$ cat src/rtl/reg_chain_monitor.sv
// Checks a serial register chain by comparing its taps against a local shift-register model.
// Optional capture of the first failing cycle is built when REG_CHAIN_MON_CAPTURE_EN is defined.
module reg_chain_monitor #(
    parameter int DEPTH         = 15,
    parameter int CNT_W         = 16,
    parameter int SETTLE_CYCLES = 15,
    parameter int CHECK_CYCLES  = 256
) (
    input  logic             newCLK,
    input  logic             global_reset,
    input  logic             in_bit,
    input  logic [DEPTH-1:0] taps,
    input  logic             start,
    output logic             busy,
    output logic             done,
    output logic             pass,
    output logic [CNT_W-1:0] err_count,
    output logic [3:0]       first_err_tap,
    output logic [CNT_W-1:0] first_err_cycle,
    output logic [DEPTH-1:0] cap_got,
    output logic [DEPTH-1:0] cap_exp
);

    typedef enum logic [1:0] {
        IDLE,
        SETTLE,
        CHECK,
        DONE
    } state_t;

    // The phase counter is sized for the longer phase, independent of CNT_W.
    localparam int PH_MAX = (SETTLE_CYCLES > CHECK_CYCLES) ? SETTLE_CYCLES : CHECK_CYCLES;
    localparam int PH_W   = (PH_MAX < 2) ? 1 : $clog2(PH_MAX);
    localparam logic [PH_W-1:0] SETTLE_LAST = PH_W'(SETTLE_CYCLES - 1);
    localparam logic [PH_W-1:0] CHECK_LAST  = PH_W'(CHECK_CYCLES - 1);

    state_t            state_q, state_d;
    logic [PH_W-1:0]   phase_q, phase_d;
    logic [DEPTH-1:0]  model;
    logic [DEPTH-1:0]  mis;
    logic [3:0]        low_tap;
    logic              start_ok;
    logic              hit;
    logic              first_hit;
    logic [CNT_W-1:0]  err_d;

    generate
        if (DEPTH == 1) begin : g_model_bit
            always_ff @(posedge newCLK) begin
                if (global_reset) model <= '0;
                else              model <= in_bit;
            end
        end else begin : g_model_shift
            // NOTE: sequential state uses <= so every register samples pre-edge values.
            always_ff @(posedge newCLK) begin
                if (global_reset) model <= '0;
                else              model <= {model[DEPTH-2:0], in_bit};
            end
        end
    endgenerate

    // Lowest mismatching tap wins: scan from the top so the last write is the lowest index.
    always_comb begin
        mis     = taps ^ model;
        low_tap = '0;
        for (int k = DEPTH - 1; k >= 0; k--) begin
            if (mis[k]) low_tap = 4'(k + 1);
        end
    end

    // NOTE: every always_comb output gets a default first so no latch is inferred.
    always_comb begin
        state_d  = state_q;
        phase_d  = phase_q;
        start_ok = 1'b0;
        case (state_q)
            IDLE, DONE: begin
                if (start) begin
                    state_d  = SETTLE;
                    phase_d  = '0;
                    start_ok = 1'b1;
                end
            end
            SETTLE: begin
                if (phase_q == SETTLE_LAST) begin
                    state_d = CHECK;
                    phase_d = '0;
                end else begin
                    phase_d = phase_q + 1'b1;
                end
            end
            CHECK: begin
                if (phase_q == CHECK_LAST) begin
                    state_d = DONE;
                    phase_d = '0;
                end else begin
                    phase_d = phase_q + 1'b1;
                end
            end
            default: begin
                state_d = IDLE;
                phase_d = '0;
            end
        endcase
    end

    always_comb begin
        hit       = (state_q == CHECK) && (mis != '0);
        first_hit = hit && (first_err_tap == '0);
        err_d     = err_count;
        if (start_ok) begin
            err_d = '0;
        end else if (hit && (err_count != '1)) begin
            err_d = err_count + 1'b1;
        end
    end

    always_ff @(posedge newCLK) begin
        if (global_reset) begin
            state_q         <= IDLE;
            phase_q         <= '0;
            err_count       <= '0;
            first_err_tap   <= '0;
            first_err_cycle <= '0;
            busy            <= 1'b0;
            done            <= 1'b0;
            pass            <= 1'b0;
        end else begin
            state_q   <= state_d;
            phase_q   <= phase_d;
            err_count <= err_d;
            busy      <= (state_d == SETTLE) || (state_d == CHECK);
            done      <= (state_d == DONE);
            pass      <= (state_d == DONE) && (err_d == '0);
            if (start_ok) begin
                first_err_tap   <= '0;
                first_err_cycle <= '0;
            end else if (first_hit) begin
                first_err_tap   <= low_tap;
                first_err_cycle <= CNT_W'(phase_q);
            end
        end
    end

`ifdef REG_CHAIN_MON_CAPTURE_EN
    always_ff @(posedge newCLK) begin
        if (global_reset || start_ok) begin
            cap_got <= '0;
            cap_exp <= '0;
        end else if (first_hit) begin
            cap_got <= taps;
            cap_exp <= model;
        end
    end
`else
    assign cap_got = '0;
    assign cap_exp = '0;
`endif

endmodule

$ cat config.mk
export PLATFORM = ihp-sg13g2
export DESIGN_NAME = reg_chain_monitor
export DESIGN_NICKNAME = d
export VERILOG_FILES = /design/src/rtl/reg_chain_monitor.sv
export SDC_FILE = /design/constraint.sdc
export NUM_CORES = 1
export LEC_CHECK = 0
export BUFFER_PORTS_ARGS = -buffer_cell sg13g2_buf_1
export CAP_MARGIN = 40
export CORE_ASPECT_RATIO = 0.9
export CORE_MARGIN = 22
export CORE_UTILIZATION = 50
export CTS_BUF_LIST = sg13g2_buf_8
export CTS_CLUSTER_SIZE = 6
export DETAILED_ROUTE_END_ITERATION = 8
export GPL_ROUTABILITY_DRIVEN = 0
export PLACE_DENSITY_LB_ADDON = 0.05
export SETUP_SLACK_MARGIN = 0.4
export SYNTH_ARGS = -nofsm -noshare
export SYNTH_HDL_FRONTEND = slang
export SYNTH_SLANG_ARGS = --single-unit
$ cat constraint.sdc
create_clock -name newCLK -period 1.6 [get_ports newCLK]
set_input_delay 0.24 -clock newCLK [delete_from_list [all_inputs] [get_ports newCLK]]
set_output_delay 0.24 -clock newCLK [all_outputs]
set_load 0.005 [all_outputs]
==> results of run 1 <==
-- cell type report --
class,instances,area (um^2)
Tie cell,94,682
Clock buffer,9,212
Timing Repair Buffer,95,724
Clock inverter,7,38.1
Multi-Input combinational cell,211,2290
Fill cell,532,3530
Sequential cell,56,2760
Inverter,11,59.9
-- kinds of logic (layout without fill, tap and decap cells) --
kind of cell	Yosys count	after routing	share of synthesized area
XOR/XNOR	37	37	0.0999
multiplexers	11	11	0.0375
buffers and inverters	56	122	0.0726
flip-flops	56	56	0.510
other	2	94	0.00270
AO/OA/AOI/OAI	30	30	0.0540
AND/OR/NAND/NOR	133	133	0.223
-- worst register-to-register path, stage delays in order (launching register included) --
cell	delay [ns]
dfrbpq_2	0.19
and4_1	0.17
and4_2	0.18
nand3_1	0.09
or4_1	0.24
o21ai_1	0.07
nand4_1	0.16
a221oi_1	0.17
-- worst max path at each step --
stage and to:
3_5_place_dp pass, 2_1_floorplan pass, 6_report pass, 4_1_cts pass, 5_1_grt pass, 3_3_place_gp pass
-- report_power, final --
group | total, mW | switching, mW | internal, mW
Clock | 0.766 | 0.338 | 0.428
Combinational | 0.135 | 0.0899 | 0.0452
Sequential | 1.91 | 0.00638 | 1.91
Total | 2.81 | 0.434 | 2.38
-- what timing repair did --
item | 4_1_cts | 5_1_grt
setup endpoints to repair | 32 | 35
hold buffers | 0 | 0
pin swaps | 22 | 11
setup buffers | 26 | 7
endpoints found under the hold margin | 0 | 0
resized for setup | 14 | 11
-- synthesized netlist by cell type, drive strengths merged --
master and n:
dfrbpq 56, buf 45, nor2 35, nor2b 27
xor2 24, nand2 21, a21oi 16, nand3 13
xnor2 13, inv 11, mux2 11, o21ai 9
nand4 8, nor3 7, nor4 7, and4 4
a21o 3, or2 3, and2 2, nand2b 2
nand3b 2, a221oi 1, a22oi 1, and3 1
or4 1, tiehi 1, tielo 1
-- state kept, by name, indices dropped and copies added (netlist names) --
| signal | cells |
|---|---|
| first_err_cycle | 8 |
| done | 1 |
| state_q | 2 |
| busy | 1 |
| first_err_tap | 4 |
| err_count | 16 |
| phase_q | 8 |
| pass | 1 |
| model | 15 |
-- per-layer routing --
metal   part of all wire  wire length, um
Metal2              0.52             4980
Metal3              0.46             4450
Metal5                 0                0
Metal4             0.021              204
==> metrics.yaml, run 1 <==
layout_setup_ws_ns: 0.192
p_leak_nw: 247
grt_usage: 0.0610
grt_pass1_vias: 2453
crit_chain: "and4_1, and4_2, nand3_1, or4_1, o21ai_1, nand4_1, a221oi_1"
layout_common_cells: "87 x buf_1, 56 x tiehi, 46 x dfrbpq_1, 38 x tielo, 29 x nor2_1"
nets: 497
fin_crit_sh: 0.880
antenna_found_initial: 0
setup_viol: 0
slew_violations: 0
crit_path_start_kind: "register"
whs_path_depth: 2
critPathKind: "register to register"
syn_inst: 325
drive_gt1_frac: 0.0973
synth_top_area_cell: "dfrbpq_1"
die_w_um: 153
design.core.area_um2: 10300
vias: 2344
die_h_um: 142
clkLatencyLatePin_ns: 0.17
dp_slack_ns: -0.0176
grt_pass1_wl_mm: 15.0
yosysTopAreaCellShare: 0.510
r2r_end: "pass"
ys_seq_area_frac: 0.510
start_util: 0.522
nWellTaps: 0
place_area_um2: 6190
drt_iter0_drc: 82
worst_ep_required_time_ns: 1.63
numCtsBuffers: 9
fin_util: 0.657
grt_use_metal4: 0
whs_ns: 0.209
stdcell_count: 483
dp_hpwl_mm: 7.47
num_antenna_cells: 0
h-tree-depth: 3
grt_busiest_layer: "Metal2"
r2r_cells: 7
crit_start: "err_count[3]"
cap_violations: 0
finalInstanceArea_um2: 6770
fin_setup_tns_ns: 0
synth_area_um2: 5370
clock-root-buffer: "buf_8"
fin_crit_ns: 1.41
io-pin-count: 88
cp.depth: 7
drtPass1Iterations: 4
cts_buffer_depth: 2
avgSynthCellArea_um2: 16.5
slowest_stage: "or4_1"
irDropWorstVdd_uv: 4310
grtUsagemetal2: 0.149
timing.fmax_mhz: 710
drc: 0
wirelength_mm: 9.64
hold_violations: 0
die_area_um2: 21800
max_stage_delay_ns: 0.24
powerDensity_nw_per_um2: 416
rows: 25
via_per_inst: 4.85
final_common_cell: "buf_1"
antenna_left: 0
crit_arrival_ns: 1.43
hp-start: "in_bit"
grt.metal3_usage: 0.101
synth_seq_cells: 56
design_power_total_mw: 2.81
numClockSinks: 56
rr_startpoint: "err_count[3]"
tightest_slew_ns: 0.188
clkSlewWorstSetupHoldPaths_ns: 0.03
hp-class: "input port to register"
io_buffers: 49
crit_family: "simple AND/OR/NAND/NOR gates"
area_growth_pct: 26.0
synth.distinct_cells: 34
fin_worst_skew_ns: 0.00327
wl_per_cell_um: 20.0
path_buf_inv: 0
relSlewSlack: 0.925
path_max_fanout: 3
holdPathEnd: "model[0]"
crit_path_end_kind: "register"
grt_max_degree: 9
ys_warn_count: 1
drv_fanout: 0
rsz0062_at_grt: "yes"
ys_top_cells_by_area: "dfrbpq_1 51%, xor2_1 6.5%, buf_1 5.8%"
dpl.cell_count: 434
cts_tree: "built"
overflow: 0
status: "finished clean"
r2r_setup_slack_ns: 0.19
(Power assumes the default switching activity.)
==> run 2, diff against run 1 <==
--- a/config.mk
+++ b/config.mk
@@ -5,7 +5,6 @@
 export SDC_FILE = /design/constraint.sdc
 export NUM_CORES = 1
 export LEC_CHECK = 0
-export BUFFER_PORTS_ARGS = -buffer_cell sg13g2_buf_1
 export CAP_MARGIN = 40
 export CORE_ASPECT_RATIO = 0.9
 export CORE_MARGIN = 22
@@ -13,6 +12,7 @@
 export CTS_BUF_LIST = sg13g2_buf_8
 export CTS_CLUSTER_SIZE = 6
 export DETAILED_ROUTE_END_ITERATION = 8
+export DONT_BUFFER_PORTS = 1
 export GPL_ROUTABILITY_DRIVEN = 0
 export PLACE_DENSITY_LB_ADDON = 0.05
 export SETUP_SLACK_MARGIN = 0.4
==> metrics.yaml, run 2 (synthesis results as in run 1) <==
numCtsBuffers: 9  # unchanged
status: "finished clean"  # unchanged
stdcell_count: 433  # was 483
crit_path_start_kind: "register"  # unchanged
io-pin-count: 88  # unchanged
clkLatencyLatePin_ns: 0.18  # was 0.17 ns
fin_worst_skew_ns: 0.00486  # was 0.00327 ns
relSlewSlack: 0.930  # was 0.925
slowest_stage: "dfrbpq_2"  # was or4_1
nWellTaps: 0  # unchanged
rr_startpoint: "err_count[1]"  # was err_count[3]
design_power_total_mw: 2.80  # was 2.81 mW
hold_violations: 0  # unchanged
largest_reg_flops: 16  # unchanged
num_antenna_cells: 0  # unchanged
die_area_um2: 21800  # unchanged
grt_usage: 0.0607  # was 0.0610
powerDensity_nw_per_um2: 436  # was 416 nW/um^2
grt_pass1_wl_mm: 14.6  # was 15.0 mm
numClockSinks: 56  # unchanged
drv_fanout: 0  # unchanged
place_area_um2: 5820  # was 6190 um^2
crit_path_end_kind: "register"  # unchanged
critPathKind: "register to register"  # unchanged
path_max_fanout: 7  # was 3
grt_pass1_vias: 2285  # was 2453
drt_iter0_drc: 90  # was 82
clkSlewWorstSetupHoldPaths_ns: 0.03  # about the same
setup_viol: 0  # unchanged
irDropWorstVdd_uv: 7690  # was 4310 uV
crit_family: "simple AND/OR/NAND/NOR gates"  # unchanged
overflow: 0  # unchanged
grtUsagemetal2: 0.144  # was 0.149
fin_setup_tns_ns: 0  # unchanged
antenna_found_initial: 0  # unchanged
timing.fmax_mhz: 730  # was 710 MHz
area_growth_pct: 19.8  # was 26.0%
fin_crit_ns: 1.37  # was 1.41 ns
nets: 447  # was 497
crit_arrival_ns: 1.41  # was 1.43 ns
holdBufCountCts: 0  # unchanged
layout_common_cells: "56 x tiehi, 45 x dfrbpq_1, 38 x tielo, 35 x buf_1, 31 x nor2_1"  # was 87 x buf_1, 56 x tiehi, 46 x dfrbpq_1, 38 x tielo, 29 x nor2_1
wl_per_cell_um: 22.5  # was 20.0 um
cts_buffer_depth: 2  # unchanged
cts_tree: "built"  # unchanged
drtPass1Iterations: 4  # unchanged
drive_gt1_frac: 0.118  # was 0.0973
hp-class: "input port to register"  # unchanged
grt.metal3_usage: 0.103  # was 0.101
grt_use_metal4: 0  # unchanged
die_h_um: 142  # unchanged
crit_chain: "and4_1, and4_2, nand3_1, or4_1, o21ai_1, nand4_1, a221oi_1"  # unchanged
path_buf_inv: 0  # unchanged
grt_max_degree: 24  # was 9
cap_violations: 0  # unchanged
die_w_um: 153  # unchanged
crit_start: "err_count[1]"  # was err_count[3]
clock-root-buffer: "buf_8"  # unchanged
final_common_cell: "tiehi"  # was buf_1
h-tree-depth: 3  # unchanged
drc: 0  # unchanged
wirelength_mm: 9.75  # was 9.64 mm
tightest_slew_ns: 0.175  # was 0.188 ns
io_buffers: 0  # was 49
p_leak_nw: 270  # was 247 nW
rsz0062_at_grt: "yes"  # unchanged
fin_crit_sh: 0.856  # was 0.880
max_stage_delay_ns: 0.23  # was 0.24 ns
rows: 25  # unchanged
finalInstanceArea_um2: 6440  # was 6770 um^2
design.core.area_um2: 10300  # unchanged
hp-start: "global_reset"  # was in_bit
grt_busiest_layer: "Metal2"  # unchanged
top_register: "err_count"  # unchanged
dpl.cell_count: 383  # was 434
vias: 2195  # was 2344
antenna_left: 0  # unchanged
fin_util: 0.625  # was 0.657
worst_ep_required_time_ns: 1.64  # was 1.63 ns
slew_violations: 0  # unchanged
via_per_inst: 5.07  # was 4.85
start_util: 0.522  # unchanged
top_regs: "err_count (16), model (15)"  # unchanged
dp_hpwl_mm: 7.26  # was 7.47 mm
-- run 2: cell types whose count changed in the layout (fill, tap and decap cells not counted), moves of 2 or more --
cell and delta:
nor2_1 +2, buf_1 -52, buf_8 +2, nand2_2 +2
nor2_2 -2, nand2_1 -2
-- run 2: path summary, 6_finish.rpt --
path,endpoint,slack (ns),cells after the start
min reg2reg,model[6],0.28,1
min,model[13],0.11,1
max reg2reg,pass,0.23,7
max,pass,0.23,7
-- run 2: layout make-up --
class                           count  area, um^2
Fill cell                         533        3860
Sequential cell                    56        2760
Multi-Input combinational cell    211        2290
Tie cell                           94         682
Timing Repair Buffer               45         388
Clock buffer                        9         212
Inverter                           11        61.7
Clock inverter                      7        38.1
-- run 2: stage by stage --
step	worst slack, ns	hold slack, ns
5_1_grt	0.141	0.111
4_1_cts	0.209	0.110
3_5_place_dp	0.0790	0.271
6_report	0.230	0.111
3_3_place_gp	0.102	0.266
2_1_floorplan	0.246	0.265
-- run 2: power breakdown --
group          internal [mW]  switching, mW
registers               1.91        0.00679
logic                 0.0374         0.0787
clock network          0.428          0.346
-- run 2: what timing repair did --
item                                    CTS  global route
setup buffers                            23            11
endpoints found under the setup margin   33            35
resized for setup                        17            12
pin swaps                                23            18
-- run 2: layer usage --
metal | share of wire | wire length (um) | vias to the layer above
Metal1 | - | - | 1204
Metal2 | 0.52 | 5100 | 950
Metal3 | 0.46 | 4470 | 41
Metal4 | 0.019 | 181 | 0
Metal5 | 0 | 0 | -
==> run 3, diff against run 2 <==
--- a/config.mk
+++ b/config.mk
@@ -7,7 +7,6 @@
 export LEC_CHECK = 0
 export CAP_MARGIN = 40
 export CORE_ASPECT_RATIO = 0.9
-export CORE_MARGIN = 22
 export CORE_UTILIZATION = 50
 export CTS_BUF_LIST = sg13g2_buf_8
 export CTS_CLUSTER_SIZE = 6
==> constraint.sdc (replaced) <==
create_clock -name newCLK -period 1.7 [get_ports newCLK]
set_input_delay 0.255 -clock newCLK [delete_from_list [all_inputs] [get_ports newCLK]]
set_output_delay 0.255 -clock newCLK [all_outputs]
set_load 0.005 [all_outputs]
==> metrics.yaml, run 3 (synthesis results as in run 1) <==
status: "finished clean"  # unchanged
antenna_found_initial: 0  # unchanged
area_growth_pct: 17.9  # was 19.8%
numCtsBuffers: 9  # unchanged
worst_ep_required_time_ns: 1.74  # was 1.64 ns
start_util: 0.522  # unchanged
overflow: 0  # unchanged
die_h_um: 133  # was 142 um
layout_common_cells: "56 x tiehi, 48 x dfrbpq_1, 38 x tielo, 29 x nor2_1, 27 x buf_1"  # was 56 x tiehi, 45 x dfrbpq_1, 38 x tielo, 35 x buf_1, 31 x nor2_1
crit_path_start_kind: "register"  # unchanged
path_max_fanout: 8  # was 7
fin_crit_ns: 1.47  # was 1.37 ns
p_int_mw: 2.23  # was 2.37 mW
num_antenna_cells: 0  # unchanged
hold_violations: 0  # unchanged
grt_pass1_vias: 2143  # was 2285
clkPwrFrac: 0.275  # was 0.276
design.core.area_um2: 10300  # unchanged
grt_usage: 0.0654  # was 0.0607
r2r_setup_slack_ns: 0.23  # about the same
power.switching_mw: 0.400  # was 0.432 mW
crit_path_end_kind: "register"  # unchanged
fin_worst_skew_ns: 0.00512  # was 0.00486 ns
critPathKind: "register to register"  # unchanged
relSlewSlack: 0.916  # was 0.930
clkLatencyLatePin_ns: 0.18  # about the same
top_register: "err_count"  # unchanged
grt_pass1_wl_mm: 14.2  # was 14.6 mm
top_regs: "err_count (16), model (15)"  # unchanged
io-pin-count: 88  # unchanged
hp-class: "input port to register"  # unchanged
setup_viol: 0  # unchanged
rows: 25  # unchanged
final_common_cell: "tiehi"  # unchanged
sw_frac_of_total: 0.152  # was 0.154
finalInstanceArea_um2: 6340  # was 6440 um^2
n_fill_cell: 548  # was 533
clkSlewWorstSetupHoldPaths_ns: 0.03  # about the same
drc: 0  # unchanged
rsz0062_at_grt: "yes"  # unchanged
die_w_um: 144  # was 153 um
cap_violations: 0  # unchanged
largest_reg_flops: 16  # unchanged
crit_arrival_ns: 1.51  # was 1.41 ns
wl_per_cell_um: 22.2  # was 22.5 um
die_area_um2: 19200  # was 21800 um^2
tightest_slew_ns: 0.209  # was 0.175 ns
dp_hpwl_mm: 7.15  # was 7.26 mm
pwr-share-seq: 0.684  # was 0.683
drtPass1Iterations: 4  # unchanged
cts_buffer_depth: 2  # unchanged
critPathCapture: "pass"  # unchanged
clock-root-buffer: "buf_8"  # unchanged
powerDensity_nw_per_um2: 415  # was 436 nW/um^2
wirelength_mm: 9.40  # was 9.75 mm
via_per_inst: 4.99  # was 5.07
antenna_left: 0  # unchanged
fin_crit_sh: 0.867  # was 0.856
drive_gt1_frac: 0.106  # was 0.118
grt_max_degree: 24  # unchanged
p_comb_frac: 0.041  # about the same
drv_fanout: 0  # unchanged
fin_setup_tns_ns: 0  # unchanged
vias: 2112  # was 2195
irDropWorstVdd_uv: 3720  # was 7690 uV
numClockSinks: 56  # unchanged
crit_start: "err_count[0]"  # was err_count[1]
slew_violations: 0  # unchanged
nets: 437  # was 447
r2r_end: "pass"  # unchanged
p_leak_nw: 272  # was 270 nW
nWellTaps: 0  # unchanged
place_area_um2: 5780  # was 5820 um^2
timing.fmax_mhz: 679  # was 730 MHz
whs_ns: 0.131  # was 0.111 ns
cts_tree: "built"  # unchanged
io_buffers: 0  # unchanged
h-tree-depth: 3  # unchanged
r2r_cells: 7  # unchanged
rr_startpoint: "err_count[0]"  # was err_count[1]
drt_iter0_drc: 116  # was 90
-- run 3: cell count changes in the layout (fill, tap and decap cells not counted), sizes merged --
cell	previous run	this run
buf	54	44
-- run 3: repair_timing --
action                                 CTS  global route
resized for setup                       15            13
setup buffers                           16            12
pin swaps                               14            20
hold buffers                             0             0
setup endpoints to repair               27            34
endpoints found under the hold margin    0             0
-- run 3: routing by layer --
metal	wire (um)	share of wire	GRT usage	vias up
Metal5	0	0	0	-
Metal1	-	-	-	1179
Metal3	3950	0.42	0.103	39
Metal2	5250	0.56	0.168	894
Metal4	209	0.022	0	0
-- run 3: how the worst min path moves through the flow --
| stage | startpoint | end | depth (start not counted) |
|---|---|---|---|
| after floorplan | model[9] | model[10] | 1 |
| after global routing | global_reset | state_q[1] | 1 |
| final | global_reset | phase_q[4] | 1 |
| after detailed placement | model[4] | model[5] | 1 |
| after global placement | model[7] | model[8] | 1 |
| after CTS | global_reset | phase_q[7] | 1 |
-- run 3: power groups by stage --
stage                     sequential (mW)  combinational (mW)  clock (mW)
final                                1.80               0.108       0.723
after global routing                 1.80               0.124       0.795
after CTS                            1.80              0.0905       0.745
after detailed placement             1.82              0.0871           0
after global placement               1.82              0.0862           0
after floorplan                      1.82              0.0928           0
-- run 3: layout make-up --
class	instances	area, um^2	area share
Timing Repair Buffer	35	298	0.0470
Sequential cell	56	2760	0.435
Tie cell	94	682	0.108
Multi-Input combinational cell	211	2290	0.361
Clock inverter	7	38.1	0.00601
Inverter	11	59.9	0.00945
Clock buffer	9	212	0.0335
-- run 3: metrics by stage --
step / setup WS [ns] / power (mW) / util / cells
finish: 0.226 / 2.63 / 0.616 / 423
global route: 0.134 / 2.72 / 0.616 / 423
CTS: 0.226 / 2.64 / 0.601 / 411
detailed placement: 0.107 / 1.91 / 0.561 / 379
global placement: 0.117 / 1.90 / 0.561 / 379
floorplan: 0.331 / 1.91 / - / 417
-- run 3: critical path, stage by stage (launching register included) --
cell,delay [ns]
dfrbpq_2,0.23
and4_1,0.17
and4_2,0.20
nand3_1,0.12
or4_1,0.26
o21ai_1,0.07
nand4_1,0.14
a221oi_1,0.15
